--- config.mk ---
export PLATFORM = ihp-sg13g2
export DESIGN_NAME = pipe_skid_stage
export DESIGN_NICKNAME = d
export VERILOG_FILES = /design/src/rtl/pipe_skid_stage.sv
export SDC_FILE = /design/constraint.sdc
export NUM_CORES = 1
export LEC_CHECK = 0
export BUFFER_PORTS_ARGS = -buffer_cell sg13g2_buf_2
export CAP_MARGIN = 10
export CORE_MARGIN = 20
export CORE_UTILIZATION = 35
export CTS_BUF_LIST = sg13g2_buf_16
export DETAILED_ROUTE_END_ITERATION = 7
export PLACE_DENSITY_LB_ADDON = 0.12
export SKIP_LAST_GASP = 1
export SLEW_MARGIN = 30
export SYNTH_ARGS = -nofsm -noshare
export SYNTH_HDL_FRONTEND = slang
export SYNTH_SLANG_ARGS = --single-unit
--- constraint.sdc ---
create_clock -name clock -period 2.09 [get_ports clock]
set_input_delay 0.1045 -clock clock [delete_from_list [all_inputs] [get_ports clock]]
set_output_delay 0.1045 -clock clock [all_outputs]
set_load 0.005 [all_outputs]
--- src/rtl/pipe_skid_stage.sv ---
`timescale 1ns/1ps
// ---------------------------------------------------------------------------
// pipe_skid_stage
//
// Elastic pipeline-stage register with a valid/ready handshake. It sits
// between core pipeline stages (IF_ID, ID_EX, EX_MEM, MEM_WB) so that a stall
// from a multi-cycle unit propagates one stage at a time instead of through a
// global enable.
//
// SKID=1 : two entries (main + skid). in_ready comes straight from a flop, so
//          there is no combinational path from out_ready to in_ready.
// SKID=0 : one entry. in_ready = ~main_valid | out_ready (combinational).
//
// A synchronous flush empties the stage and discards any same-cycle accept.
// drop_cnt counts, with saturation, how many entries each flush threw away.
//
// Ports
//   clock      in   rising-edge clock
//   clear      in   asynchronous active-high reset
//   flush      in   synchronous kill of held entries and same-cycle accept
//   in_valid   in   upstream presents in_data
//   in_ready   out  stage can accept this cycle
//   in_data    in   [WIDTH-1:0] upstream payload
//   out_valid  out  out_data is valid
//   out_ready  in   downstream consumes this cycle
//   out_data   out  [WIDTH-1:0] head payload (main entry)
//   occupancy  out  [1:0] number of held entries (0..2)
//   drop_cnt   out  [CNT_W-1:0] saturating count of flushed entries
// ---------------------------------------------------------------------------
module pipe_skid_stage #(
  parameter int WIDTH = 32,
  parameter int SKID  = 1,
  parameter int CNT_W = 8
) (
  input  logic             clock,
  input  logic             clear,
  input  logic             flush,
  input  logic             in_valid,
  output logic             in_ready,
  input  logic [WIDTH-1:0] in_data,
  output logic             out_valid,
  input  logic             out_ready,
  output logic [WIDTH-1:0] out_data,
  output logic [1:0]       occupancy,
  output logic [CNT_W-1:0] drop_cnt
);

  // The state encoding equals the number of held entries.
  typedef enum logic [1:0] {
    EMPTY = 2'd0,
    ONE   = 2'd1,
    TWO   = 2'd2
  } state_t;

  state_t           state_p1;
  state_t           state_nxt;
  logic [WIDTH-1:0] main_data_p1;
  logic [WIDTH-1:0] skid_data_p1;
  logic             ready_p1;
  logic [CNT_W-1:0] drop_cnt_p1;

  logic             accept;
  logic             drain;
  logic             load_main;
  logic             load_skid;
  logic             main_from_skid;
  logic [1:0]       drop_inc;

  // Saturating add of a small increment; the counter sticks at all-ones.
  function automatic logic [CNT_W-1:0] sat_add(input logic [CNT_W-1:0] cnt,
                                               input logic [1:0]       inc);
    logic [CNT_W:0] sum;
    sum = {1'b0, cnt} + (CNT_W+1)'(inc);
    if (sum > {1'b0, {CNT_W{1'b1}}})
      sat_add = {CNT_W{1'b1}};
    else
      sat_add = sum[CNT_W-1:0];
  endfunction

  assign out_valid = (state_p1 != EMPTY);
  assign out_data  = main_data_p1;
  assign occupancy = state_p1;
  assign drop_cnt  = drop_cnt_p1;

  // With SKID=1 the ready flop mirrors "not full"; with SKID=0 the single
  // entry may be refilled in the same cycle it drains.
  assign in_ready = (SKID != 0) ? ready_p1 : ((state_p1 == EMPTY) | out_ready);

  assign accept = in_valid & in_ready;
  assign drain  = out_valid & out_ready;

  // Entries lost to a flush: those held, minus one leaving downstream, plus
  // one arriving this cycle. The result is always in 0..2.
  assign drop_inc = state_p1 + {1'b0, accept} - {1'b0, drain};

  always_comb begin
    state_nxt      = state_p1;
    load_main      = 1'b0;
    load_skid      = 1'b0;
    main_from_skid = 1'b0;
    if (flush) begin
      state_nxt = EMPTY;
    end else begin
      case (state_p1)
        EMPTY: begin
          if (accept) begin
            state_nxt = ONE;
            load_main = 1'b1;
          end
        end
        ONE: begin
          if (accept && drain) begin
            load_main = 1'b1;
          end else if (accept) begin
            // Only reachable with SKID=1: downstream stalled, park in skid.
            state_nxt = TWO;
            load_skid = 1'b1;
          end else if (drain) begin
            state_nxt = EMPTY;
          end
        end
        TWO: begin
          // in_ready is low here, so the only event is a drain.
          if (drain) begin
            state_nxt      = ONE;
            main_from_skid = 1'b1;
          end
        end
        default: state_nxt = EMPTY;
      endcase
    end
  end

  // ---- stage boundary: control registers ----
  always_ff @(posedge clock or posedge clear) begin
    if (clear) begin
      state_p1    <= EMPTY;
      ready_p1    <= 1'b1;
      drop_cnt_p1 <= '0;
    end else begin
      state_p1 <= state_nxt;
      ready_p1 <= (state_nxt != TWO);
      if (flush)
        drop_cnt_p1 <= sat_add(drop_cnt_p1, drop_inc);
    end
  end

  // ---- stage boundary: payload registers ----
  always_ff @(posedge clock or posedge clear) begin
    if (clear) begin
      main_data_p1 <= '0;
      skid_data_p1 <= '0;
    end else begin
      if (load_main)
        main_data_p1 <= in_data;
      else if (main_from_skid)
        main_data_p1 <= skid_data_p1;
      if (load_skid)
        skid_data_p1 <= in_data;
    end
  end

endmodule

--- ihp-sg13g2_excerpts/config.mk ---
# Excerpt of ihp-sg13g2/config.mk
# A value set with ?= is a default, which the design's own settings replace.
export DONT_USE_CELLS += \
sg13g2_lgcp_1 \
sg13g2_sighold \
sg13g2_slgcp_1 \
sg13g2_dfrbp_2
export IO_PLACER_V ?= Metal2
export IO_PLACER_H ?= Metal3
export CORE_MARGIN ?= 17.5
export PLACE_DENSITY ?= 0.65
export MIN_ROUTING_LAYER    ?= Metal2
export MAX_ROUTING_LAYER    ?= Metal5
--- ihp-sg13g2_excerpts/tech.lef ---
# Excerpt of ihp-sg13g2/lef/sg13g2_tech.lef
LAYER Metal1
  TYPE ROUTING ;
  DIRECTION HORIZONTAL ;
  PITCH 0.42 ;
  WIDTH 0.16 ;
END Metal1
LAYER Metal2
  TYPE ROUTING ;
  DIRECTION VERTICAL ;
  PITCH 0.48 ;
  WIDTH 0.20 ;
END Metal2
LAYER Metal3
  TYPE ROUTING ;
  DIRECTION HORIZONTAL ;
  PITCH 0.42 ;
  WIDTH 0.20 ;
END Metal3
LAYER Metal4
  TYPE ROUTING ;
  DIRECTION VERTICAL ;
  PITCH 0.48 ;
  WIDTH 0.20 ;
END Metal4
LAYER Metal5
  TYPE ROUTING ;
  DIRECTION HORIZONTAL ;
  PITCH 0.42 ;
  WIDTH 0.20 ;
END Metal5
# Excerpt of ihp-sg13g2/lef/sg13g2_stdcell.lef
SITE CoreSite
  CLASS CORE ;
  SIZE 0.48 BY 3.78 ;
END CoreSite
--- ihp-sg13g2_excerpts/setRC.tcl ---
# Excerpt of ihp-sg13g2/setRC.tcl
# kohm/um and pF/um, for estimates until the routed wires are extracted.
set_layer_rc -layer Metal2 -resistance 2.53519E-03 -capacitance 1.69121E-04
set_layer_rc -layer Metal3 -resistance 1.54329E-03 -capacitance 1.82832E-04
set_layer_rc -layer Metal4 -resistance 6.31424E-04 -capacitance 1.66454E-04
set_layer_rc -layer Metal5 -resistance 6.84051E-04 -capacitance 8.57431E-05
set_wire_rc -signal -resistance 2.07259E-03 -capacitance 1.73072E-04
set_wire_rc -clock -resistance 2.48603E-03 -capacitance 1.44812E-04
--- ihp-sg13g2_excerpts/cells.lib ---
/* Excerpt of the cell library that the flow read, with its values unchanged. It holds, for a
   selection of cell families, the type with the most total area after synthesis (run 1). Some cells
   of the worst setup path after layout (run 1) are included. Delay tables are given for some arcs
   of that path. Everything else is left out. */
/* ihp-sg13g2/lib/sg13g2_stdcell_typ_1p20V_25C.lib */
library (sg13g2_stdcell_typ_1p20V_25C) {
  delay_model : table_lookup;
  capacitive_load_unit (1,pf);
  leakage_power_unit : "1pW";
  time_unit : "1ns";
  voltage_unit : "1V";
  nom_temperature : 25;
  nom_voltage : 1.2;
  operating_conditions (sg13g2_stdcell_typ_1p20V_25C) {
    process : 1;
    temperature : 25;
    voltage : 1.2;
  }
  lu_table_template (TIMING_DELAY_7x7ds1) {
    variable_1 : input_net_transition;
    variable_2 : total_output_net_capacitance;
  }
  cell (sg13g2_dfrbpq_1) {
    area : 48.9888;
    cell_leakage_power : 510.516;
    pin (Q) {
      direction : "output";
      function : "IQ";
      max_capacitance : 0.3;
      timing () {
        related_pin : "CLK";
        timing_sense : non_unate;
        timing_type : rising_edge;
        cell_rise (TIMING_DELAY_7x7ds1) {
          index_1 ("0.0186, 0.0966, 0.174, 0.3294, 0.6408, 1.263, 2.5074");
          index_2 ("0.001, 0.0234, 0.039, 0.0648, 0.108, 0.18, 0.3");
          values ( \
            "0.156312, 0.221556, 0.264872, 0.336742, 0.456284, 0.655461, 0.98727", \
            "0.193883, 0.259702, 0.303134, 0.374646, 0.494267, 0.693571, 1.02603", \
            "0.219552, 0.28525, 0.328671, 0.400172, 0.519756, 0.718981, 1.05283", \
            "0.258003, 0.323679, 0.367198, 0.438686, 0.558207, 0.75734, 1.0894", \
            "0.313349, 0.378983, 0.422406, 0.494019, 0.613563, 0.812697, 1.14462", \
            "0.389671, 0.455303, 0.498808, 0.570266, 0.689911, 0.889149, 1.22102", \
            "0.492522, 0.55849, 0.601935, 0.673454, 0.793027, 0.992345, 1.32417" \
          );
        }
      }
    }
    pin (CLK) {
      direction : "input";
      capacitance : 0.00276968;
      rise_capacitance : 0.00296935;
      fall_capacitance : 0.00253673;
    }
    pin (D) {
      direction : "input";
      capacitance : 0.00141962;
      rise_capacitance : 0.00140953;
      fall_capacitance : 0.00142972;
    }
    pin (RESET_B) {
      direction : "input";
      capacitance : 0.00508666;
      rise_capacitance : 0.00509659;
      fall_capacitance : 0.00507838;
    }
    ff (IQ,IQN) {
      clear : "RESET_B'";
      clocked_on : "CLK";
      next_state : "D";
    }
  }
  cell (sg13g2_inv_1) {
    area : 5.4432;
    pin (Y) {
      direction : "output";
      function : "!(A)";
      max_capacitance : 0.3;
      timing () {
        related_pin : "A";
        timing_sense : negative_unate;
        timing_type : combinational;
        cell_fall (TIMING_DELAY_7x7ds1) {
          index_1 ("0.0186, 0.0966, 0.174, 0.3294, 0.6408, 1.263, 2.5074");
          index_2 ("0.001, 0.0234, 0.039, 0.0648, 0.108, 0.18, 0.3");
          values ( \
            "0.0198838, 0.0721482, 0.106608, 0.163526, 0.258838, 0.417664, 0.68239", \
            "0.0396842, 0.11785, 0.155482, 0.21366, 0.309006, 0.467732, 0.732414", \
            "0.0504068, 0.151895, 0.196172, 0.259858, 0.357974, 0.517016, 0.781368", \
            "0.0639681, 0.20284, 0.259958, 0.33725, 0.447722, 0.613551, 0.87889", \
            "0.0825663, 0.278092, 0.355484, 0.457674, 0.59548, 0.788178, 1.07181", \
            "0.10692, 0.382434, 0.493138, 0.633677, 0.820791, 1.06594, 1.40599", \
            "0.138582, 0.518518, 0.678865, 0.883179, 1.1421, 1.4823, 1.92415" \
          );
        }
      }
    }
    pin (A) {
      direction : "input";
      capacitance : 0.00286745;
      rise_capacitance : 0.0029192;
      fall_capacitance : 0.00281571;
    }
  }
  cell (sg13g2_mux2_1) {
    area : 18.144;
    cell_leakage_power : 246.339;
    pin (X) {
      direction : "output";
      function : "(!S*A0)+(S*A1)";
      max_capacitance : 0.3;
    }
    pin (A0) {
      direction : "input";
      capacitance : 0.00278055;
      rise_capacitance : 0.00282301;
      fall_capacitance : 0.00273808;
    }
    pin (A1) {
      direction : "input";
      capacitance : 0.00288461;
      rise_capacitance : 0.0029269;
      fall_capacitance : 0.00284232;
    }
    pin (S) {
      direction : "input";
      capacitance : 0.00505031;
      rise_capacitance : 0.00509659;
      fall_capacitance : 0.00500403;
    }
  }
  cell (sg13g2_nand4_1) {
    area : 10.8864;
    pin (Y) {
      direction : "output";
      function : "!(A*B*C*D)";
      max_capacitance : 0.3;
      timing () {
        related_pin : "C";
        timing_sense : negative_unate;
        timing_type : combinational;
        cell_fall (TIMING_DELAY_7x7ds1) {
          index_1 ("0.0186, 0.0966, 0.174, 0.3294, 0.6408, 1.263, 2.5074");
          index_2 ("0.001, 0.0234, 0.039, 0.0648, 0.108, 0.18, 0.3");
          values ( \
            "0.0791897, 0.257114, 0.379621, 0.581898, 0.920276, 1.48483, 2.42468", \
            "0.10484, 0.287102, 0.410026, 0.612881, 0.951772, 1.51633, 2.45636", \
            "0.122763, 0.31317, 0.436788, 0.639716, 0.978718, 1.5433, 2.48382", \
            "0.149237, 0.359991, 0.487556, 0.692292, 1.03187, 1.59691, 2.53813", \
            "0.184844, 0.43981, 0.57861, 0.793643, 1.13878, 1.70466, 2.64554", \
            "0.231357, 0.56474, 0.728882, 0.968928, 1.3381, 1.91894, 2.86522", \
            "0.305536, 0.750595, 0.96008, 1.24848, 1.67121, 2.30329, 3.28792" \
          );
        }
      }
    }
    pin (A) {
      direction : "input";
      capacitance : 0.00287103;
      rise_capacitance : 0.00290247;
      fall_capacitance : 0.00283958;
    }
    pin (B) {
      direction : "input";
      capacitance : 0.00301034;
      rise_capacitance : 0.00310698;
      fall_capacitance : 0.00291369;
    }
    pin (C) {
      direction : "input";
      capacitance : 0.00302907;
      rise_capacitance : 0.00313842;
      fall_capacitance : 0.00291972;
    }
    pin (D) {
      direction : "input";
      capacitance : 0.00299934;
      rise_capacitance : 0.00312127;
      fall_capacitance : 0.00287742;
    }
  }
  cell (sg13g2_o21ai_1) {
    area : 9.072;
    cell_leakage_power : 126.64;
    pin (Y) {
      direction : "output";
      function : "!((A1+A2)*B1)";
      max_capacitance : 0.3;
    }
    pin (A1) {
      direction : "input";
      capacitance : 0.00337155;
      rise_capacitance : 0.00346418;
      fall_capacitance : 0.00327892;
    }
    pin (A2) {
      direction : "input";
      capacitance : 0.0033406;
      rise_capacitance : 0.00352754;
      fall_capacitance : 0.00315366;
    }
    pin (B1) {
      direction : "input";
      capacitance : 0.00320963;
      rise_capacitance : 0.00329962;
      fall_capacitance : 0.00311964;
    }
  }
}
### Use of the excerpt's cells after synthesis (run 1)

Instances and area
* dfrbpq_1: number 75, area 3674.2 um2
* mux2_1: number 34, area 616.9 um2
* o21ai_1: number 44, area 399.2 um2
* inv_1: number 9, area 49.0 um2
* nand4_1: number 2, area 21.8 um2
* other types (23): number 172, area 1652.8 um2
* all cells: number 336, area 6413.8 um2

### Slew, load and delay along the final worst setup path (run 1)

With extracted wires. A load is pins plus wire; the timer also models wire resistance, so a delay can differ from the table's value at that load.

* kind: reg2reg
* clock arrival at the launching flip-flop: 0.2047 ns

Arcs
* dfrbpq_1: pins CLK->Q, transitions rise->rise, input wire delay 0.0000 ns, slew at the input 0.0232 ns, load capacitance 0.0260 pF, arc delay 0.2308 ns, arrival at the output 0.4355 ns
* buf_1: pins A->X, transitions rise->rise, input wire delay 0.0004 ns, slew at the input 0.1114 ns, load capacitance 0.0197 pF, arc delay 0.1424 ns, arrival at the output 0.5783 ns
* inv_1: pins A->Y, transitions rise->fall, input wire delay 0.0001 ns, slew at the input 0.0887 ns, load capacitance 0.0239 pF, arc delay 0.1143 ns, arrival at the output 0.6928 ns
* xnor2_1: pins A->Y, transitions fall->rise, input wire delay 0.0001 ns, slew at the input 0.0873 ns, load capacitance 0.0081 pF, arc delay 0.1218 ns, arrival at the output 0.8147 ns
* a221oi_1: pins A2->Y, transitions rise->fall, input wire delay 0.0001 ns, slew at the input 0.1131 ns, load capacitance 0.0052 pF, arc delay 0.1133 ns, arrival at the output 0.9282 ns
* o21ai_1: pins A2->Y, transitions fall->rise, input wire delay 0.0000 ns, slew at the input 0.0953 ns, load capacitance 0.0312 pF, arc delay 0.3051 ns, arrival at the output 1.2333 ns
* nand4_1: pins C->Y, transitions rise->fall, input wire delay 0.0006 ns, slew at the input 0.3305 ns, load capacitance 0.0214 pF, arc delay 0.3410 ns, arrival at the output 1.5749 ns
* o21ai_1: pins B1->Y, transitions fall->rise, input wire delay 0.0002 ns, slew at the input 0.2836 ns, load capacitance 0.0025 pF, arc delay 0.0850 ns, arrival at the output 1.6601 ns

* arrival time: 1.6602 ns
* required time: 2.1776 ns
* slack: 0.5174 ns

==> results.yml, run 1 <==
yosys:
  yosysWarningCount: 1
  netlist_area_um2: 6410
  ys_top_cells_by_area: "dfrbpq_1, mux2_1, o21ai_1"
  post-synth-top-count-cell: "dfrbpq_1"
  ys.flop_type: "dfrbpq_1"
  synth_cell_type_count: 28
  yosys-top-cells-count: "dfrbpq_1, o21ai_1, nand2_1"
  yosys.area.top_type: "dfrbpq_1"
  synth_top_area_share_pct: 57.3
  yosysSeqAreaShare_pct: 57.3
  synthCells: 336
  ys_seq_elements: 75
  synth.avg_cell_area_um2: 19.1
  synthesis.nets: 373
worst_setup_path:
  critPathRequiredTime_ns: 2.18
  r2r_setup_slack_ns: 0.52
  end_kind: "flip-flop"
  max_stage_delay_ns: 0.34
  cp.arrival_ns: 1.66
  path_cells: "buf_1 -> inv_1 -> xnor2_1 -> a221oi_1 -> o21ai_1 -> nand4_1 -> o21ai_1"
  crit_path_top_delay_cell: "nand4_1"
  cpMostUsedCell: "o21ai_1"
  worstPathMaxFanout: 8
  crit_type: "flip-flop to flip-flop"
  cp-start-kind: "flip-flop"
layout:
  finalNonFillerCells: 465
  antennaDiodeCount: 0
  final_core_util_pct: 45.1
  drive_gt1_share_pct: 23.0
  area_growth_pct: 25.3
  nets: 499
  nFillCells: 1056
  final_cell_area_um2: 8040
detailed_routing:
  wl_mm: 12.0
  firstDrtPassIters: 4
  first_iter_violations: 81
  route.detailed.drc: 0
  vias: 2733
  viasPerCell: 5.88
  wl_per_cell_um: 25.8
  detail-route-antenna-nets: 0
placement:
  dp.cells: 443
  io_buffers: 80
  gp_congestion: 0.520
  hpwlAfterDp_mm: 9.36
  postPlaceCellArea_um2: 7240
  post-place-ws_ns: 0.522
clock_tree:
  clk_latency_ns: 0.22
  cts_setup_buffers: 0
  clk_pin_slew_worst_paths_ns: 0.02
  cts.sinks: 75
  numCtsBuffers: 17
  clk_path_buf_depth: 2
  cts_root_buf: "buf_16"
  holdBufCountCts: 0
  cts_max_level: 4
  cts_tree: "done"
  postCtsResizedCells: 0
sta:
  holdWs_ns: 0.0590
  setup_viol: 0
  drv_slew: 0
  rsz0062_at_grt: "false"
  worstMarginPinSlew_ns: 0.331
  fin_setup_tns_ns: 0
  hold_viol: 0
  finalCriticalPeriod_ns: 1.57
  fin_skew_ns: 0.0105
  drv_fanout: 1
  period_share_pct: 75.2
  slew_headroom_pct: 86.8
  max_freq_mhz: 636
  setup_ws_ns: 0.517
power_and_ir_drop:
  leakagePower_nw: 668
  vdd_drop_max_mv: 6.91
  power_mw: 4.81
  power_density_nw_per_um2: 599
worst_hold_path:
  worst_hold_path_type: "primary input to flip-flop"
grt:
  antenna_found_initial: 0
  grt_max_degree: 17
  first_global_vias: 2914
  grt_util_all_layers_pct: 5.44
  grt_first_pass_wirelength_mm: 19.0
  grt_overflow: 0
die:
  die-area_um2: 30800
  dieWidth_um: 175
  io_pins: 81
  coreArea_um2: 17800
  die_height_um: 175
  rows: 35
  initial_utilization_pct: 35.9
  nWellTaps: 0
status:
  status: "finished with violations"
  violations: "max-fanout violations"
run:
  maxCapViolations: 0
[placed cells by master (no fill, tap or decap), drive strengths merged]
cell    synthesis  routed
buf            22     146
dfrbpq         75      75
o21ai          44      44
nand2          41      41
a21oi          36      36
mux2           34      34
nor2b          33      33
inv             9      14
and2            6       6
nor2            4       4
nand2b          4       4
nand3b          4       4
xnor2           4       4
nand3           3       3
a21o            3       3
and3            3       3
xor2            2       2
a221oi          2       2
nand4           2       2
a22oi           2       2
and4            1       1
nor4            1       1
nor3            1       1
[registers in the layout (all words and copies together), names as in the netlist]
signal and count:
out_data 32, skid_data_p1 32, drop_cnt 8, occupancy 2, in_ready 1
[cell families after synthesis]
group | after synthesis | share of synthesized area [%]
AOI/OAI and AO/OA | 87 | 12.7
xor gates and xnor gates | 6 | 1.36
and+or+nand+nor | 103 | 14.1
muxes | 34 | 9.62
DFF | 75 | 57.3
buffers and inverters | 31 | 4.89
[critical path, delay by kind of cell (launching register included)]
family / cells / cell delay [ns]
AO/OA/AOI/OAI: 3 / 0.51
AND/OR/NAND/NOR: 1 / 0.34
buffers and inverters: 2 / 0.25
flip-flops: 1 / 0.23
XOR/XNOR: 1 / 0.12
[power by group]
part,switching [mW],internal (mW),total (mW)
Sequential,0.130,2.41,2.54
Combinational,0.265,0.348,0.613
Clock,0.477,1.18,1.66
[metal layers]
layer	wire length [um]	part of all wire (%)	vias to the layer above	GRT usage (%)
Metal5	0	0	-	0
Metal4	81	0.67	0	0
Metal3	5690	47	19	9.43
Metal2	6230	52	1249	12.7
Metal1	-	-	1465	-
[path summary, 6_finish.rpt]
| check | start | end | cells past startpoint |
|---|---|---|---|
| max | occupancy[0] | drop_cnt[3] | 7 |
| min in group asynchronous | clear | skid_data_p1[19] | 3 |
| min reg2reg | skid_data_p1[10] | skid_data_p1[10] | 1 |
| min | in_data[22] | out_data[22] | 3 |
| max reg2reg | occupancy[0] | drop_cnt[3] | 7 |
| max in group asynchronous | clear | out_data[4] | 5 |
[layout make-up]
type                       instances  area, um^2  share of cell area, %
multi-input combinational        230        2430                   30.2
timing repair buffer             129        1090                   13.6
sequential                        75        3670                   45.7
inverter                           9        49.0                  0.609
clock buffer                      17         771                   9.59
clock inverter                     5        27.2                  0.339
(Power assumes the default switching activity.)
==> run 2: changes to the inputs <==
==> constraint.sdc (replaced) <==
create_clock -name clock -period 1.5 [get_ports clock]
set_input_delay 0.075 -clock clock [delete_from_list [all_inputs] [get_ports clock]]
set_output_delay 0.075 -clock clock [all_outputs]
set_load 0.005 [all_outputs]
==> run 2 against run 1 <==
  * The run still ends with max-fanout violations unresolved
  * Via count is 0.22% higher
  * Maximum frequency rose by 15%
  * Combinational power increased by 40%
  * First-iteration DRC count down 36%
  * Die area unchanged
  * Clock-buffer cell count unchanged
  * Sequential power is 40% higher
  * Largest cell class unchanged
  * Non-clock buffer count is 1 lower
  * Clock power rose by 39%
==> results.yml, run 2 (same netlist as run 1, synthesis figures left out) <==
run:
  maxCapViolations: 0
grt:
  grt_util_all_layers_pct: 5.53
  antenna_found_initial: 0
  grt_max_degree: 17
  grt_overflow: 0
  first_global_vias: 3001
  grt_first_pass_wirelength_mm: 19.3
worst_setup_path:
  crit_type: "flip-flop to flip-flop"
  end_kind: "flip-flop"
  cp-start-kind: "flip-flop"
  worstPathMaxFanout: 6
  cp.arrival_ns: 1.44
  critPathRequiredTime_ns: 1.58
  r2r_setup_slack_ns: 0.14
status:
  violations: "max-fanout violations"
  status: "finished with violations"
clock_tree:
  cts_setup_buffers: 0
  cts_tree: "done"
  cts_root_buf: "buf_16"
  numCtsBuffers: 17
  clk_path_buf_depth: 2
  cts_max_level: 4
  clk_pin_slew_worst_paths_ns: 0.02
  clk_latency_ns: 0.21
  cts.sinks: 75
  postCtsResizedCells: 0
sta:
  worstMarginPinSlew_ns: 0.260
  setup_viol: 0
  slew_headroom_pct: 89.6
  hold_viol: 0
  fin_setup_tns_ns: 0
  fin_skew_ns: 0.00621
  max_freq_mhz: 733
  finalCriticalPeriod_ns: 1.36
  drv_slew: 0
  rsz0062_at_grt: "false"
  drv_fanout: 1
  period_share_pct: 91.0
worst_hold_path:
  worst_hold_path_type: "primary input to flip-flop"
power_and_ir_drop:
  power_density_nw_per_um2: 831
  power_mw: 6.73
  power_switching_mw: 1.23
  power_frac_seq_pct: 52.9
  vdd_drop_max_mv: 23.6
  p_int_mw: 5.50
  pwr-share-clk_pct: 34.3
  p_comb_share_pct: 12.8
  leakagePower_nw: 663
  p_sw_share_pct: 18.3
die:
  coreArea_um2: 17800
  die_height_um: 175
  rows: 35
  initial_utilization_pct: 35.9
  dieWidth_um: 175
  io_pins: 81
  nWellTaps: 0
  die-area_um2: 30800
detailed_routing:
  wl_mm: 12.2
  detail-route-antenna-nets: 0
  wl_metal2_mm: 6.39
  first_iter_violations: 52
  wl_per_cell_um: 26.3
  vias: 2739
  maxUsedRoutingLayer: "Metal4"
  firstDrtPassIters: 4
  wl_metal3_mm: 5.77
  route.detailed.drc: 0
  wl_metal4_um: 52
  viasPerCell: 5.90
layout:
  final_cell_mix: "buf_2, dfrbpq_1, o21ai_1, nand2_1, buf_1"
  drive_gt1_share_pct: 24.1
  nets: 498
  finalNonFillerCells: 464
  area_growth_pct: 26.2
  layout_commonest_cell: "buf_2"
  antennaDiodeCount: 0
  nFillCells: 1070
placement:
  io_buffers: 80
  hpwlAfterDp_mm: 9.47
  gp_congestion: 0.502
  dp.cells: 441
-- run 2: cell count changes in the layout (fill, tap and decap cells not counted), sizes merged --
cell         delta
buf             -2
dlygate4sd3     +1
-- run 2: repair_timing --
| action | 4_1_cts | 5_1_grt |
|---|---|---|
| hold buffers | 0 | 1 |
| endpoints found under the setup margin | 0 | 0 |
| endpoints found under the hold margin | 0 | 1 |
-- run 2: layer usage --
| metal | GRT usage [%] | up-vias |
|---|---|---|
| Metal5 | 0 | - |
| Metal4 | 0 | 0 |
| Metal3 | 9.23 | 18 |
| Metal2 | 13.4 | 1258 |
| Metal1 | - | 1463 |
-- run 2: area by class of cell --
class / count / area, um^2 / area share [%]
Clock buffer: 17 / 771 / 9.53
Clock inverter: 5 / 27.2 / 0.336
Inverter: 9 / 50.8 / 0.628
Multi-Input combinational cell: 230 / 2430 / 30.0
Sequential cell: 75 / 3670 / 45.4
Timing Repair Buffer: 128 / 1140 / 14.1
-- run 2: path summary, 6_finish.rpt --
| check | depth (start not counted) | end | startpoint |
|---|---|---|---|
| setup / recovery | 7 | drop_cnt[2] | occupancy[0] |
| hold / removal | 3 | out_data[29] | in_data[29] |
| setup reg to reg | 7 | drop_cnt[2] | occupancy[0] |
| hold reg to reg | 2 | out_data[17] | out_data[17] |
| max in group asynchronous | 4 | skid_data_p1[5] | clear |
| min in group asynchronous | 2 | out_data[29] | clear |
-- run 2: power by group through the flow --
stage	Combinational (mW)	Clock [mW]	Sequential [mW]
final	0.861	2.31	3.56
after detailed placement	0.867	0	3.58
after global routing	0.964	2.43	3.60
after CTS	0.875	2.36	3.56
after global placement	0.865	0	3.58
after floorplan	0.526	0	3.53
-- run 2: through the flow --
| stage | hold slack (ns) | cell area, um^2 | util [%] | setup slack (ns) |
|---|---|---|---|---|
| floorplan | 0.171 | 6420 | - | 0.315 |
| global placement | 0.244 | 7280 | 40.8 | 0.204 |
| global route | 0.00656 | 8090 | 45.4 | 0.00279 |
| detailed placement | 0.248 | 7280 | 40.8 | 0.132 |
| finish | 0.0295 | 8090 | 45.4 | 0.136 |
| CTS | 0.0130 | 8080 | 45.3 | 0.136 |
-- run 2: critical path, cell delays in order, from the launching register on --
cell and delay [ns]:
dfrbpq_1 0.21, buf_1 0.16, nor2b_1 0.17, o21ai_1 0.08, a21o_1 0.13, o21ai_1 0.10, nand4_1 0.30, o21ai_1 0.08
==> run 3: changes to the inputs <==
--- a/config.mk
+++ b/config.mk
@@ -5,6 +5,7 @@
 export SDC_FILE = /design/constraint.sdc
 export NUM_CORES = 1
 export LEC_CHECK = 0
+export ABC_CLOCK_PERIOD_IN_PS = 1600
 export BUFFER_PORTS_ARGS = -buffer_cell sg13g2_buf_2
 export CAP_MARGIN = 10
 export CORE_MARGIN = 20
==> constraint.sdc (replaced) <==
create_clock -name clock -period 1.6 [get_ports clock]
set_input_delay 0.08 -clock clock [delete_from_list [all_inputs] [get_ports clock]]
set_output_delay 0.08 -clock clock [all_outputs]
set_load 0.005 [all_outputs]
==> run 3 against run 2 <==
  * The run still ends with max-fanout violations unresolved
  * Critical path depth increased by 1
  * Sequential share of layout area increased by 0.24 points
  * Clock power decreased by 7%
  * Critical endpoint is now out_data[4]
==> results.yml, run 3 (same netlist as run 1, synthesis figures left out) <==
status:
  status: "finished with violations"
  violations: "max-fanout violations"
clock_tree:
  holdBufCountCts: 0
  cts_tree: "done"
  cts_max_level: 4
  clk_path_buf_depth: 2
  clk_pin_slew_worst_paths_ns: 0.02
  cts_setup_buffers: 0
  postCtsResizedCells: 0
  clk_latency_ns: 0.21
  cts_root_buf: "buf_16"
  numCtsBuffers: 17
  cts.sinks: 75
layout:
  antennaDiodeCount: 0
  area_growth_pct: 25.5
  final_cell_area_um2: 8050
  final_cell_mix: "buf_2, dfrbpq_1, o21ai_1, buf_1, nand2_1"
  nets: 499
  drive_gt1_share_pct: 23.2
  layout_commonest_cell: "buf_2"
power_and_ir_drop:
  p_int_mw: 5.15
  vdd_drop_max_mv: 20.9
  pwr-share-clk_pct: 34.3
  p_sw_share_pct: 18.0
  power_mw: 6.28
  leakagePower_nw: 665
  p_comb_share_pct: 12.7
  power_switching_mw: 1.13
  power_density_nw_per_um2: 780
  power_frac_seq_pct: 53.0
worst_hold_path:
  worst_hold_path_type: "primary input to flip-flop"
detailed_routing:
  viasPerCell: 5.79
  first_iter_violations: 71
  wl_per_cell_um: 26.2
  vias: 2693
  firstDrtPassIters: 4
  route.detailed.drc: 0
  wl_mm: 12.2
  detail-route-antenna-nets: 0
die:
  initial_utilization_pct: 35.9
  coreArea_um2: 17800
  dieWidth_um: 175
  io_pins: 81
  die_height_um: 175
  rows: 35
  die-area_um2: 30800
  nWellTaps: 0
sta:
  hold_viol: 0
  worstMarginPinSlew_ns: 0.261
  setup_viol: 0
  slew_headroom_pct: 89.6
  period_share_pct: 82.3
  finalCriticalPeriod_ns: 1.32
  setup_ws_ns: 0.284
  rsz0062_at_grt: "false"
  fin_setup_tns_ns: 0
  fin_skew_ns: 0.00274
  drv_fanout: 1
  drv_slew: 0
  max_freq_mhz: 760
worst_setup_path:
  crit_type: "flip-flop to flip-flop"
  path_cells: "buf_1 -> nand3b_1 -> nor2_1 -> buf_1 -> buf_1 -> nor2b_1 -> a21oi_1 -> o21ai_1"
  max_stage_delay_ns: 0.21
  crit_path_top_delay_cell: "dfrbpq_1"
  cpMostUsedCell: "buf_1"
  cp-start-kind: "flip-flop"
  worstPathMaxFanout: 8
  end_kind: "flip-flop"
  cp.arrival_ns: 1.41
  critPathRequiredTime_ns: 1.69
placement:
  gp_congestion: 0.517
  post-place-ws_ns: 0.258
  io_buffers: 80
  hpwlAfterDp_mm: 9.40
  postPlaceCellArea_um2: 7250
grt:
  grt_overflow: 0
  grt_max_degree: 17
  grt_first_pass_wirelength_mm: 19.1
  grt_util_all_layers_pct: 5.55
  first_global_vias: 2989
  antenna_found_initial: 0
run:
  maxCapViolations: 0
-- run 3: cell types whose count changed in the layout (fill, tap and decap cells not counted), sizes merged --
| cell | before | now |
|---|---|---|
| dlygate4sd3 | 1 | 0 |
| buf | 144 | 146 |
-- run 3: layout make-up --
| cell class | count | area, um^2 |
|---|---|---|
| fillers | 1076 | 9790 |
| flip-flops and latches | 75 | 3670 |
| multi-input cells | 230 | 2430 |
| repair buffers | 129 | 1100 |
| clock buffers | 17 | 771 |
| inverters | 9 | 49.0 |
| clock inverters | 5 | 27.2 |
-- run 3: layer usage --
| metal | track usage [%] | vias to the layer above | wire [um] |
|---|---|---|---|
| Metal5 | 0 | - | 0 |
| Metal4 | 0 | 0 | 131 |
| Metal3 | 9.34 | 20 | 5650 |
| Metal2 | 13.3 | 1201 | 6410 |
| Metal1 | - | 1472 | - |
-- run 3: worst paths after layout --
check / startpoint / endpoint / slack, ns / depth (start not counted)
setup / recovery: occupancy[0] / out_data[4] / 0.28 / 8
hold / removal: in_data[10] / out_data[10] / 0.04 / 3
setup reg to reg: occupancy[0] / out_data[4] / 0.28 / 8
hold reg to reg: out_data[17] / out_data[17] / 0.31 / 2
max in group asynchronous: clear / out_data[6] / 0.95 / 4
min in group asynchronous: clear / skid_data_p1[23] / 0.20 / 2
-- run 3: worst max-delay path: cells and delay by family (launching register included) --
family,cells,cell delay [ns]
flops,1,0.21
simple gates,3,0.35
buf+inv,3,0.50
compound gates,2,0.13
-- run 3: power groups by stage --
stage	logic [mW]	registers, mW	clock network, mW
2_1_floorplan	0.493	3.32	0
3_3_place_gp	0.809	3.35	0
3_5_place_dp	0.817	3.35	0
4_1_cts	0.820	3.34	2.19
5_1_grt	0.903	3.37	2.27
6_report	0.800	3.33	2.15
-- run 3: stage by stage --
step / hold WS (ns) / instances / util [%]
6_report: 0.0364 / 465 / 45.1
3_3_place_gp: 0.249 / 443 / 40.7
2_1_floorplan: 0.176 / 336 / -
5_1_grt: 0.0116 / 465 / 45.1
4_1_cts: 0.0182 / 465 / 45.1
3_5_place_dp: 0.251 / 443 / 40.7
